## config.mk

```make
export PLATFORM = ihp-sg13g2
export DESIGN_NAME = sumador_segmentado
export DESIGN_NICKNAME = d
export VERILOG_FILES = /design/src/rtl/sumador_segmentado_pkg.sv /design/src/rtl/sumador_segmentado_seg.sv /design/src/rtl/sumador_segmentado.sv
export SDC_FILE = /design/constraint.sdc
export NUM_CORES = 1
export LEC_CHECK = 0
export ABC_AREA = 1
export BUFFER_PORTS_ARGS = -buffer_cell sg13g2_buf_2
export CAP_MARGIN = 20
export CORE_MARGIN = 30
export CORE_UTILIZATION = 57
export DETAILED_ROUTE_END_ITERATION = 10
export PLACE_DENSITY = 0.85
export SYNTH_ARGS = -nofsm -noshare
export SYNTH_HDL_FRONTEND = slang
export SYNTH_SLANG_ARGS = --single-unit
```

## constraint.sdc

```tcl
create_clock -name clk -period 1.4 [get_ports clk]
set_input_delay 0.07 -clock clk [delete_from_list [all_inputs] [get_ports clk]]
set_output_delay 0.07 -clock clk [all_outputs]
set_load 0.02 [all_outputs]
```

## src/rtl/sumador_segmentado_pkg.sv

```systemverilog
// Shared definitions for the pipelined add/subtract unit.
// Holds the operation encoding and the segment-width/configuration helpers.
package sumador_segmentado_pkg;

    localparam logic ADD = 1'b0;
    localparam logic SUB = 1'b1;

    // Bits handled by each pipeline segment.
    function automatic int seg_width(input int width, input int stages);
        return width / stages;
    endfunction

    // A legal configuration splits the operand into equal segments.
    function automatic bit cfg_ok(input int width, input int stages);
        return (stages >= 1) && (width >= stages) && (width % stages == 0);
    endfunction

endpackage

```

## src/rtl/sumador_segmentado_seg.sv

```systemverilog
// sumador_seg: combinational SEG-bit adder slice, one per pipeline stage.
// Ports: a, b (SEG) operands, ci carry-in; s (SEG) sum, co carry-out.
module sumador_seg #(
    parameter int SEG = 4
) (
    input  logic [SEG-1:0] a,
    input  logic [SEG-1:0] b,
    input  logic           ci,
    output logic [SEG-1:0] s,
    output logic           co
);

    logic [SEG:0] t;

    assign t  = {1'b0, a} + {1'b0, b} + {{SEG{1'b0}}, ci};
    assign s  = t[SEG-1:0];
    assign co = t[SEG];

endmodule

```

## src/rtl/sumador_segmentado.sv

```systemverilog
// sumador_segmentado: pipelined WIDTH-bit add/subtract, STAGES segments,
// valid/ready handshake with full stall under back-pressure.
// Ports: clk, rst_n (async, active-low); in_valid/in_ready, a, b, c_in, sub
// (0: a+b+c_in, 1: a-b-c_in); out_valid/out_ready, sum, carry
// (in sub mode 1 = no borrow); ovf signed overflow.
// Build option: define SUMADOR_OVF_EN to add the ovf port and its logic.
module sumador_segmentado
    import sumador_segmentado_pkg::*;
#(
    parameter int WIDTH  = 8,
    parameter int STAGES = 2
) (
    input  logic             clk,
    input  logic             rst_n,
    input  logic             in_valid,
    output logic             in_ready,
    input  logic [WIDTH-1:0] a,
    input  logic [WIDTH-1:0] b,
    input  logic             c_in,
    input  logic             sub,
    output logic             out_valid,
    input  logic             out_ready,
    output logic [WIDTH-1:0] sum,
`ifdef SUMADOR_OVF_EN
    output logic             ovf,
`endif
    output logic             carry
);

    localparam int SEG  = seg_width(WIDTH, STAGES);
    localparam int LAST = STAGES - 1;

    if (!cfg_ok(WIDTH, STAGES)) begin : g_bad_cfg
        $error("sumador_segmentado: WIDTH must be a multiple of STAGES");
    end

    logic             adv;
    logic [WIDTH-1:0] bb;
    logic             ci;

    // Stage inputs: stage 0 sees the ports, stage k sees register k-1.
    logic [WIDTH-1:0] in_a [STAGES];
    logic [WIDTH-1:0] in_b [STAGES];
    logic [WIDTH-1:0] in_s [STAGES];
    logic             in_c [STAGES];
    logic             in_v [STAGES];

    logic [SEG-1:0]   sg_s  [STAGES];
    logic             sg_co [STAGES];

    // Registers after each stage; a/b keep the not-yet-added upper
    // segments, s accumulates the finished lower segments.
    logic [WIDTH-1:0] a_q [STAGES];
    logic [WIDTH-1:0] a_d [STAGES];
    logic [WIDTH-1:0] b_q [STAGES];
    logic [WIDTH-1:0] b_d [STAGES];
    logic [WIDTH-1:0] s_q [STAGES];
    logic [WIDTH-1:0] s_d [STAGES];
    logic             c_q [STAGES];
    logic             c_d [STAGES];
    logic             v_q [STAGES];
    logic             v_d [STAGES];

    // The whole pipeline moves in lock-step, only when the output
    // slot is empty or being drained.
    assign adv      = ~v_q[LAST] | out_ready;
    assign in_ready = adv;

    // Subtraction as a + ~b + ~borrow.
    assign bb = (sub == SUB) ? ~b : b;
    assign ci = (sub == SUB) ? ~c_in : c_in;

    for (genvar k = 0; k < STAGES; k++) begin : g_stage
        if (k == 0) begin : g_first
            assign in_a[k] = a;
            assign in_b[k] = bb;
            assign in_s[k] = '0;
            assign in_c[k] = ci;
            assign in_v[k] = in_valid;
        end else begin : g_next
            assign in_a[k] = a_q[k-1];
            assign in_b[k] = b_q[k-1];
            assign in_s[k] = s_q[k-1];
            assign in_c[k] = c_q[k-1];
            assign in_v[k] = v_q[k-1];
        end

        sumador_seg #(
            .SEG (SEG)
        ) u_seg (
            .a  (in_a[k][k*SEG +: SEG]),
            .b  (in_b[k][k*SEG +: SEG]),
            .ci (in_c[k]),
            .s  (sg_s[k]),
            .co (sg_co[k])
        );
    end

    always_comb begin
        for (int k = 0; k < STAGES; k++) begin
            v_d[k] = v_q[k];
            a_d[k] = a_q[k];
            b_d[k] = b_q[k];
            s_d[k] = s_q[k];
            c_d[k] = c_q[k];
            if (adv) begin
                v_d[k] = in_v[k];
                a_d[k] = in_a[k];
                b_d[k] = in_b[k];
                s_d[k] = in_s[k];
                s_d[k][k*SEG +: SEG] = sg_s[k];
                c_d[k] = sg_co[k];
            end
        end
    end

    always_ff @(posedge clk or negedge rst_n) begin
        if (!rst_n) begin
            for (int k = 0; k < STAGES; k++) begin
                v_q[k] <= 1'b0;
                a_q[k] <= '0;
                b_q[k] <= '0;
                s_q[k] <= '0;
                c_q[k] <= 1'b0;
            end
        end else begin
            for (int k = 0; k < STAGES; k++) begin
                v_q[k] <= v_d[k];
                a_q[k] <= a_d[k];
                b_q[k] <= b_d[k];
                s_q[k] <= s_d[k];
                c_q[k] <= c_d[k];
            end
        end
    end

    assign out_valid = v_q[LAST];
    assign sum       = s_q[LAST];
    assign carry     = c_q[LAST];

`ifdef SUMADOR_OVF_EN
    logic ovf_q;
    logic ovf_d;

    // Carry into the MSB is a^b^s at the MSB; overflow when it differs
    // from the carry out of the MSB.
    always_comb begin
        ovf_d = ovf_q;
        if (adv) begin
            ovf_d = in_a[LAST][WIDTH-1] ^ in_b[LAST][WIDTH-1]
                  ^ sg_s[LAST][SEG-1] ^ sg_co[LAST];
        end
    end

    always_ff @(posedge clk or negedge rst_n) begin
        if (!rst_n) begin
            ovf_q <= 1'b0;
        end else begin
            ovf_q <= ovf_d;
        end
    end

    assign ovf = ovf_q;
`endif

endmodule

```

# Yosys cells after proc, flatten, opt, wreduce, memory -nomap -nowiden
# Cells that the tools add are included.
[totals] reg_bits=32 in_bits=22 output_inout_bits=11 word_cells=18
[op_classes] addsub=4 n_mux=2 bitwise_logic=4
[op_table] operator="4-bit by 4-bit adder with 5-bit output" count=2
[op_table] operator="5-bit by 1-bit adder with 5-bit output" count=2
[op_table] operator="8-bit two-way mux" count=1
[op_table] operator="8-bit inverter" count=1
[op_table] operator="1-bit inverter" count=2
[op_table] operator="1-bit two-way mux" count=1
[op_table] operator="1-bit OR" count=1

# Longest topological paths before layout
# Gate-level depths: netlist (run 1).
[depth] word_depth=4 depth_mapped=11 ltp_nobuf=10

# By module
# A second synthesis (run 1) with hierarchy kept.
[unflattened] hier_cells=165 area_unflattened_um2=2485.7
[by_module_without_submodules] module="sumador_segmentado" n_inst=1 cells_per_inst=117 area_each_um2=2006.7 seq_area_each_um2=1175.7
[by_module_without_submodules] module="sumador_seg" n_inst=2 cells_per_inst=24 area_each_um2=239.5 seq_area_each_um2=0.0

# Worst setup path after synthesis (run 1)
# OpenSTA, ideal clock, no wires.
[synth_timing] path_type="reg2reg" start="register a_q[12] (netlist bit)" end="register s_q (netlist bit sum[7])" setup_time_ns=0.123 arrival_ns=0.806 t_required_ns=1.277 path_slack_ns=0.471 stages_incl_launch_ff=9 path_buffers=0 synth_period_minus_slack_ns=0.929 path_cell_list="dfrbpq_1 > xnor2_1 > nor2_1 > o21ai_1 > o21ai_1 > nand2_1 > nand2_1 > xnor2_1 > a21oi_1"
[synth_between] elab_chain_cells=2
[synth_lines] item="start, declared" line="sumador_segmentado.sv:53" rtl="logic [WIDTH-1:0] a_q [STAGES];"
[synth_lines] item="start signal, assigned by index" line="sumador_segmentado.sv:129" rtl="a_q[k] <= a_d[k];"
[synth_lines] item="4-bit by 4-bit adder with 5-bit output" line="sumador_segmentado_seg.sv:15" rtl="assign t = {1'b0, a} + {1'b0, b} + {{SEG{1'b0}}, ci};"
[synth_lines] item="5-bit by 1-bit adder with 5-bit output" line="sumador_segmentado_seg.sv:15"
[synth_lines] item="end signal, assigned by index" line="sumador_segmentado.sv:131" rtl="s_q[k] <= s_d[k];"
[synth_lines] item="end, declared" line="sumador_segmentado.sv:57" rtl="logic [WIDTH-1:0] s_q [STAGES];"
# Every way passes these cells.
# A chain may end at the register's enable or synchronous reset.

# Final worst setup path (run 1)
[layout_timing] start="register v_q (netlist bit out_valid)" end="output in_ready"
[layout_between] elab_chain_cells=2
[layout_lines] item="start, declared" line="sumador_segmentado.sv:61" rtl="logic v_q [STAGES];"
[layout_lines] item="start signal, assigned by index" line="sumador_segmentado.sv:128" rtl="v_q[k] <= v_d[k];"
[layout_lines] item="1-bit inverter" line="sumador_segmentado.sv:66" rtl="assign adv = ~v_q[LAST] | out_ready;"
[layout_lines] item="1-bit OR" line="sumador_segmentado.sv:66"
[layout_lines] item="end, declared" line="sumador_segmentado.sv:16" rtl="output logic in_ready,"
# Every way passes these cells.

==> results of run 1 <==
## report_power, final
part / total (µW) / switching [µW] / internal, µW
Sequential: 1180 / 54.6 / 1120
Clock: 203 / 131 / 71.5
Combinational: 423 / 235 / 188
Total: 1800 / 421 / 1380
## critical path: cells and delay by family (launching register included)
family	cells	cell delay [ps]
buffers and inverters	3	440
flip-flops	1	190
AND/OR/NAND/NOR	1	250
## per-layer routing
layer / global-route usage / part of all wire / vias to the layer above / wire length (µm)
Metal5: 0 / 0 / - / 0
Metal2: 0.0922 / 0.58 / 384 / 2360
Metal3: 0.0591 / 0.41 / 12 / 1650
Metal1: - / - / 524 / -
Metal4: 0 / 0.014 / 0 / 58
## synth_stat cells
library cell	count
sg13g2_a22oi_1	1
sg13g2_buf_8	1
sg13g2_a21oi_2	1
sg13g2_nor2_2	1
sg13g2_xor2_1	9
sg13g2_nand3_1	2
sg13g2_a21o_1	1
sg13g2_nand2b_1	1
sg13g2_buf_1	3
sg13g2_a21oi_1	7
sg13g2_nor2_1	8
sg13g2_o21ai_1	13
sg13g2_dfrbpq_1	24
sg13g2_inv_2	1
sg13g2_mux2_1	5
sg13g2_nand2_1	19
sg13g2_nor3_1	1
sg13g2_inv_1	10
sg13g2_nor2b_1	2
sg13g2_xnor2_1	11
sg13g2_buf_16	1
sg13g2_nand3b_1	1
sg13g2_nand2_2	7
## registers in the layout (all words and copies together) (netlist names)
name / flops
c_q: 1
sum: 8
carry: 1
b_q: 4
in_v: 1
in_s: 4
out_valid: 1
a_q: 4
## stage by stage
step	setup WS (ps)	area, µm²	std cells	utilization	hold slack, ps
floorplan	471	2280	130	-	167
global placement	345	2560	168	0.673	247
detailed placement	282	2560	168	0.673	255
CTS	231	2600	173	0.685	43.9
global route	137	2600	173	0.685	26.4
finish	251	2600	173	0.685	50.5
## worst paths after layout
kind,slack [ps],startpoint,endpoint,cells past startpoint
min,50,in_valid,in_v[0],3
max,250,out_valid,in_ready,4
max in group asynchronous,1000,rst_n,sum[4],2
min in group asynchronous,100,rst_n,in_s[3],1
min reg2reg,300,sum[1],sum[1],2
max reg2reg,310,a_q[12],sum[7],8
## area by class of cell
type | instances | area, µm²
fill | 191 | 1200
sequential | 24 | 1180
multi-input combinational | 90 | 951
timing repair buffer | 43 | 370
inverter | 11 | 61.7
clock buffer | 5 | 45.4
## logic make-up (layout without fill, tap and decap cells)
group,Yosys count,after routing,share of synthesized area
XOR/XNOR,20,20,0.127
buffers and inverters,16,59,0.0669
AO/OA/AOI/OAI,23,23,0.0963
multiplexers,5,5,0.0398
flip-flops,24,24,0.516
AND/OR/NAND/NOR,42,42,0.154
==> run_results.csv, run 1 <==
group,metric,value,unit
clock_tree,ctsResizeCount,0,
detailed_routing,wl_per_cell,23.5,µm
cells_and_area,area_delta_synth_final,14.3,%
logic_synthesis,netlist-cell-type-count,23,
clock_tree,clk_pin_slew,60,ps
placement,port_buffers,32,
floorplanning,fp.dieArea,15200,µm²
detailed_routing,initial_detailed_routing_violation_count,45,
logic_synthesis,postSynthRegisterBits,24,
outcome,outcome,"finished, final reports clean",
floorplanning,coreArea,3800,µm²
sta,timing.setup.tns,0,ps
detailed_routing,vias_per_cell,5.32,
logic_synthesis,synth_top_area_cells,"sg13g2_dfrbpq_1 (52%), sg13g2_xnor2_1 (7.0%), sg13g2_nand2_1 (6.1%)",
clock_tree,cts_tree,"built",
global_route,grt_start_max_net_pins,9,
logic_synthesis,syn-instance-count,130,
logic_synthesis,synthDominantAreaCellType,"sg13g2_dfrbpq_1",
setup_path,cp_max_fo,8,
clock_tree,post_cts.repair.setup_buffers,0,
placement,globalplace.congestion,0.514,
setup_path,cp.required,1330,ps
cells_and_area,finish.net_count,197,
setup_path,setup.worst_path.end_class,"primary output",
detailed_routing,vias,920,
setup_path,criticalPathCategory,"flop to primary output",
logic_synthesis,synth_seq_area_share,0.516,
floorplanning,initial_utilization,0.599,
cells_and_area,insertedDiodeCount,0,
power_and_ir_drop,power-per-cell-area,692,nW/µm²
floorplanning,rows,16,
sta,worst_slew_margin_rel,0.895,
logic_synthesis,synthesis.nets,152,
setup_path,critical_path.cell_chain,"nor2b_1 -> inv_2 -> buf_1 -> buf_2",
flow_run,drv_cap,0,
detailed_routing,routed_wl,4070,µm
sta,finClkSkew,3.37,ps
floorplanning,die_width,123,µm
setup_path,cp_data_arrival_time,1080,ps
placement,detailedPlacementHpwl,3470,µm
sta,fanout_violations,0,
logic_synthesis,ys.warnings.count,1,
cells_and_area,mostFrequentLayoutCell,"sg13g2_buf_2",
logic_synthesis,syn_area_per_cell,17.5,µm²
sta,finalHoldViolCount,0,
global_route,global_router_s_overall_resource_usage,0.0369,
detailed_routing,drc_errors,0,
sta,slew_viol_final,0,
setup_path,startpoint_type,"flop",
global_route,wire_length_of_the_first_global_routing_pass,6130,µm
global_route,grt-ovfl-total,0,
power_and_ir_drop,leakage,0.0901,µW
detailed_routing,antenna_violating_nets_post_route,0,
sta,grt_setup_unrepaired,"false",
setup_path,critical-path-slowest-cell,"sg13g2_nor2b_1",
logic_synthesis,synthesis.area,2280,µm²
clock_tree,cts.sinks,24,
sta,tightest_slew,263,ps
floorplanning,ioPinCount,33,
cells_and_area,most-common-layout-cells,"sg13g2_buf_2 (37), sg13g2_dfrbpq_1 (24), sg13g2_nand2_1 (19)",
min_path,worstHoldPathType,"primary input to flop",
clock_tree,numCtsBuffers,5,
sta,final.period_utilization,0.820,
power_and_ir_drop,vdd_ir_max,3670,µV
logic_synthesis,yosys.area.top_type_share,0.516,
floorplanning,dieHeight,123,µm
detailed_routing,detailed_routing_iteration_count_for_the_pre_antenna_repair_pass,4,
clock_tree,h_tree_lvls,2,
sta,report.final.setup_viol,0,
clock_tree,post_cts_hold_buffer_count,0,
clock_tree,largest_buffer_count_on_any_clock_path,2,
clock_tree,worst_skew_pair.late_latency,200,ps
power_and_ir_drop,finalPower,1800,µW
sta,fmax,0.871,GHz
clock_tree,clk_root_buffer_cell,"sg13g2_buf_2",
setup_path,max_stage_delay,250,ps
floorplanning,tap_cells,0,
global_route,grt_pass1_vias,967,
cells_and_area,post_route_cells_drive_above_1_share,0.272,
global_route,grt_antenna_before_repair,0,
sta,fin_crit,1150,ps
(Power assumes the default switching activity.)
==> run 2: changes to the inputs <==
CORE_UTILIZATION = 53   (was 57)
PLACE_DENSITY = 0.8   (was 0.85)
clock period = 1.1 ns   (was 1.4 ns; I/O delays follow)
==> run 2 against run 1 <==
Non-clock buffer count is 9 higher; register-to-register slack got worse by 230 ps; global-route usage shrank 0.14 points; utilization shrank 4.4 points; count of clock-buffer cells in the layout is the same; worst setup slack worse by 170 ps; critical endpoint is now sum[7]; highest routed layer unchanged.
==> run_results.csv, run 2 (synthesis gave the netlist of run 1 again) <==
group,metric,value,unit
outcome,outcome,"finished, final reports clean",
cells_and_area,final.fill_count,219,
global_route,grt_start_max_net_pins,9,
setup_path,number_of_cells_on_the_worst_reg_to_reg_path,8,
min_path,hold_path_depth,3,
setup_path,startpoint_type,"flop",
cells_and_area,most-common-layout-cells,"sg13g2_buf_2 (39), sg13g2_dfrbpq_1 (22), sg13g2_nand2_1 (18), sg13g2_buf_1 (18), sg13g2_o21ai_1 (13)",
clock_tree,numCtsBuffers,5,
placement,detailed_place.area,2580,µm²
cells_and_area,finish.net_count,206,
detailed_routing,sum_of_routed_wire_segments_on_metal2,2350,µm
detailed_routing,drc_errors,0,
min_path,hold_path_end,"in_v[0]",
setup_path,cp.required,1170,ps
floorplanning,rows,17,
floorplanning,tap_cells,0,
detailed_routing,vias,946,
cells_and_area,post_route_cells_drive_above_1_share,0.297,
clock_tree,cts_tree,"built",
detailed_routing,initial_detailed_routing_violation_count,74,
setup_path,setup.worst_path.end_class,"flop",
floorplanning,coreArea,4190,µm²
sta,tightest_slew,229,ps
detailed_routing,routed-wl-metal3,1720,µm
sta,worst_slew_margin_rel,0.909,
clock_tree,cts.sinks,24,
setup_path,cp_max_fo,3,
clock_tree,clk_root_buffer_cell,"sg13g2_buf_2",
floorplanning,fp.dieArea,15800,µm²
sta,final.period_utilization,0.930,
detailed_routing,routed_wl,4120,µm
floorplanning,dieHeight,126,µm
cells_and_area,area_delta_synth_final,17.9,%
detailed_routing,metal4_wirelength,52,µm
min_path,worst_hold_startpoint,"in_valid",
setup_path,reg2reg_setup_slack,80,ps
sta,fmax,0.978,GHz
cells_and_area,number_of_flip_flops_under_the_largest_register_name,8,
cells_and_area,mostFrequentLayoutCell,"sg13g2_buf_2",
detailed_routing,wl_per_cell,22.6,µm
power_and_ir_drop,power-per-cell-area,867,nW/µm²
detailed_routing,antenna_violating_nets_post_route,0,
sta,finalHoldViolCount,0,
setup_path,worstReg2RegEnd,"sum[7]",
global_route,grt_antenna_before_repair,0,
sta,grt_setup_unrepaired,"true",
flow_run,drv_cap,0,
sta,fin_worst_hold_slack,32.4,ps
setup_path,criticalPathCategory,"flop to flop",
placement,port_buffers,32,
detailed_routing,topRoutingLayerUsed,"Metal4",
detailed_routing,detailed_routing_iteration_count_for_the_pre_antenna_repair_pass,4,
setup_path,crit-reg2reg-launch,"a_q[12]",
clock_tree,h_tree_lvls,2,
sta,slew_viol_final,0,
power_and_ir_drop,vdd_ir_max,4980,µV
global_route,wire_length_of_the_first_global_routing_pass,6170,µm
cells_and_area,post_route_utilization,0.641,
floorplanning,die_width,126,µm
floorplanning,initial_utilization,0.543,
global_route,grt_pass1_vias,964,
sta,report.final.setup_viol,0,
global_route,grt-ovfl-total,0,
placement,globalplace.congestion,0.509,
cells_and_area,post-route-cell-area,2690,µm²
sta,fin_crit,1020,ps
clock_tree,largest_buffer_count_on_any_clock_path,2,
setup_path,cp_data_arrival_time,1100,ps
sta,finClkSkew,3.94,ps
detailed_routing,vias_per_cell,5.20,
placement,detailedPlacementHpwl,3330,µm
min_path,worstHoldPathType,"primary input to flop",
global_route,global_router_s_overall_resource_usage,0.0355,
cells_and_area,insertedDiodeCount,0,
clock_tree,worst_skew_pair.late_latency,190,ps
power_and_ir_drop,leakage,0.109,µW
clock_tree,clk_pin_slew,70,ps
sta,fanout_violations,0,
floorplanning,ioPinCount,33,
## run 2: cell count changes in the layout (fill, tap and decap cells not counted), sizes merged
cell	change
buf	+9
## run 2: area by class of cell
cell class | count | area [µm²] | area share
repair buffers | 52 | 439 | 0.163
multi-input cells | 90 | 962 | 0.358
inverters | 11 | 61.7 | 0.0230
clock buffers | 5 | 45.4 | 0.0169
flip-flops and latches | 24 | 1180 | 0.439
## run 2: repair_timing
| item | CTS | global route |
|---|---|---|
| setup buffers | 1 | 5 |
| hold buffers | 0 | 0 |
| pin swaps | 0 | 2 |
| gates resized for setup | 1 | 5 |
| endpoints found under the setup margin | 1 | 3 |
## run 2: how the worst max path moves through the flow
| stage | startpoint | endpoint | slack, ps |
|---|---|---|---|
| final | a_q[12] | sum[7] | 80 |
| after global routing | b_q[12] | sum[7] | -30 |
| after CTS | a_q[12] | sum[7] | 20 |
| after detailed placement | a_q[12] | sum[7] | 40 |
| after global placement | sub | in_s[3] | 80 |
| after floorplan | a_q[12] | sum[7] | 170 |
## run 2: per-stage QoR
stage / setup slack (ps) / cells / setup TNS [ps] / total power (µW)
2_1_floorplan: 171 / 130 / 0 / 1870
3_3_place_gp: 81.2 / 170 / 0 / 2050
3_5_place_dp: 44.2 / 171 / 0 / 2070
4_1_cts: 19.5 / 177 / 0 / 2320
5_1_grt: -31.1 / 182 / -31.1 / 2440
6_report: 77.3 / 182 / 0 / 2330
## run 2: metal layers
layer / vias up / global-route usage
Metal1: 543 / -
Metal2: 393 / 0.0903
Metal3: 10 / 0.0558
Metal4: 0 / 0
Metal5: - / 0
## run 2: power breakdown
group / switching, µW / internal (µW)
registers: 66.5 / 1430
clock network: 170 / 91.2
logic: 313 / 258
## run 2: worst max-delay path, stage by stage, from the launching register on
cell,delay [ps]
sg13g2_dfrbpq_2,210
sg13g2_xnor2_1,120
sg13g2_nor2_2,60
sg13g2_o21ai_1,120
sg13g2_o21ai_1,100
sg13g2_nand2_1,60
sg13g2_nand2_2,60
sg13g2_xnor2_1,100
sg13g2_a21oi_1,70
==> run 3: changes to the inputs <==
CORE_MARGIN = 35   (was 30)
CTS_CLUSTER_DIAMETER = 40   (was default)
==> run 3 against run 2 <==
Combinational power down 2%; clock skew about the same; first-iteration DRC count down 39%; sequential power about the same; critical endpoint unchanged.
==> run_results.csv, run 3 (synthesis gave the netlist of run 1 again) <==
group,metric,value,unit
flow_run,drv_cap,0,
cells_and_area,finish.net_count,201,
global_route,grt_pass1_vias,936,
sta,timing.setup.tns,0,ps
setup_path,setup.worst_path.end_class,"flop",
floorplanning,tap_cells,0,
min_path,hold_path_depth,3,
placement,dpl.cell_count,171,
setup_path,timing.critical_path.from,"b_q[12]",
clock_tree,clk_root_buffer_cell,"sg13g2_buf_2",
setup_path,max_stage_delay,210,ps
floorplanning,fp.dieArea,18400,µm²
min_path,worstHoldPathType,"primary input to flop",
setup_path,cp_max_fo,3,
clock_tree,largest_buffer_count_on_any_clock_path,2,
cells_and_area,most-common-layout-cells,"sg13g2_buf_2 (38), sg13g2_dfrbpq_1 (22), sg13g2_nand2_1 (18)",
outcome,outcome,"finished, final reports clean",
setup_path,critical-path-slowest-cell,"sg13g2_dfrbpq_2",
cells_and_area,post_route_cells_drive_above_1_share,0.299,
global_route,metal2_usage,0.0822,
min_path,worst_hold_startpoint,"in_valid",
power_and_ir_drop,vdd_ir_max,7170,µV
clock_tree,cts_tree,"built",
global_route,grt_use_metal4,0,
clock_tree,numCtsBuffers,5,
placement,detailed_place.area,2580,µm²
global_route,grt_most_used_layer,"Metal2",
sta,report.final.setup_viol,0,
detailed_routing,initial_detailed_routing_violation_count,45,
sta,final.period_utilization,0.914,
sta,fanout_violations,0,
placement,detailedPlacementHpwl,3600,µm
sta,fin_worst_hold_slack,31.7,ps
placement,port_buffers,32,
clock_tree,clk_pin_slew,60,ps
floorplanning,initial_utilization,0.577,
floorplanning,rows,16,
detailed_routing,drc_errors,0,
sta,tightest_slew,200,ps
sta,finalHoldViolCount,0,
setup_path,critical_path.cell_chain,"xnor2_1 -> nor2_2 -> o21ai_1 -> o21ai_1 -> nand2_1 -> nand2_2 -> xnor2_1 -> a21oi_1",
global_route,global_router_s_overall_resource_usage,0.0325,
sta,fin_crit,1010,ps
cells_and_area,insertedDiodeCount,0,
cells_and_area,post-route-cell-area,2650,µm²
clock_tree,h_tree_lvls,2,
cells_and_area,final.fill_count,188,
detailed_routing,detailed_routing_iteration_count_for_the_pre_antenna_repair_pass,4,
global_route,grt_start_max_net_pins,9,
power_and_ir_drop,leakage,0.0990,µW
sta,slew_viol_final,0,
cells_and_area,number_of_flip_flops_under_the_largest_register_name,8,
cells_and_area,area_delta_synth_final,16.2,%
detailed_routing,vias_per_cell,5.29,
setup_path,crit-reg2reg-launch,"b_q[12]",
setup_path,criticalPathCategory,"flop to flop",
detailed_routing,antenna_violating_nets_post_route,0,
placement,globalplace.congestion,0.512,
clock_tree,cts.sinks,24,
setup_path,cp_data_arrival_time,1080,ps
setup_path,cp.required,1180,ps
floorplanning,die_width,136,µm
sta,fmax,0.994,GHz
sta,finClkSkew,3.66,ps
global_route,grt_antenna_before_repair,0,
cells_and_area,fin_cells,177,
power_and_ir_drop,power-per-cell-area,874,nW/µm²
global_route,grtUsagemetal3,0.0510,
clock_tree,worst_skew_pair.late_latency,190,ps
setup_path,startpoint_type,"flop",
global_route,wire_length_of_the_first_global_routing_pass,6370,µm
floorplanning,dieHeight,136,µm
global_route,grt-ovfl-total,0,
cells_and_area,mostFrequentLayoutCell,"sg13g2_buf_2",
floorplanning,coreArea,3950,µm²
floorplanning,ioPinCount,33,
sta,worst_slew_margin_rel,0.920,
setup_path,number_of_cells_on_the_worst_reg_to_reg_path,8,
detailed_routing,routed_wl,4250,µm
detailed_routing,vias,936,
detailed_routing,wl_per_cell,24.0,µm
## run 3: area by class of cell
class | count | area [µm²] | share of cell area
clock buffers | 5 | 45.4 | 0.0171
multi-input cells | 90 | 962 | 0.363
repair buffers | 47 | 401 | 0.151
inverters | 11 | 61.7 | 0.0233
flip-flops and latches | 24 | 1180 | 0.445
## run 3: where the power goes
| part | internal [µW] | switching [µW] |
|---|---|---|
| registers | 1430 | 67.1 |
| logic | 250 | 312 |
| clock network | 90.9 | 164 |
| total | 1770 | 544 |
## run 3: what timing repair did
item                       CTS  global route
setup buffers                0             1
hold buffers                 0             0
setup endpoints to repair    0             2
gates resized for setup      0             5
## run 3: critical path, delay by kind of cell (launching register included)
| family | cells | cell delay [ps] |
|---|---|---|
| AOI/OAI and AO/OA | 3 | 280 |
| xor gates and xnor gates | 2 | 230 |
| DFF | 1 | 210 |
| and+or+nand+nor | 3 | 180 |
## run 3: per-stage QoR
step	utilization	power [µW]	setup slack [ps]
floorplan	-	1870	171
global placement	0.654	2060	90.5
detailed placement	0.654	2080	69.0
CTS	0.665	2330	57.5
global route	0.671	2430	-9.55
finish	0.671	2320	94.2
## run 3: path summary, 6_finish.rpt
kind / endpoint / slack, ps
setup / recovery: sum[7] / 90
hold / removal: in_v[0] / 30
setup reg to reg: sum[7] / 90
hold reg to reg: sum[5] / 300
max in group asynchronous: in_v[0] / 750
min in group asynchronous: a_q[12] / 80
## run 3: per-layer routing
layer	vias up	wire length (µm)
Metal1	529	-
Metal4	0	48
Metal2	393	2400
Metal3	14	1800
Metal5	-	0
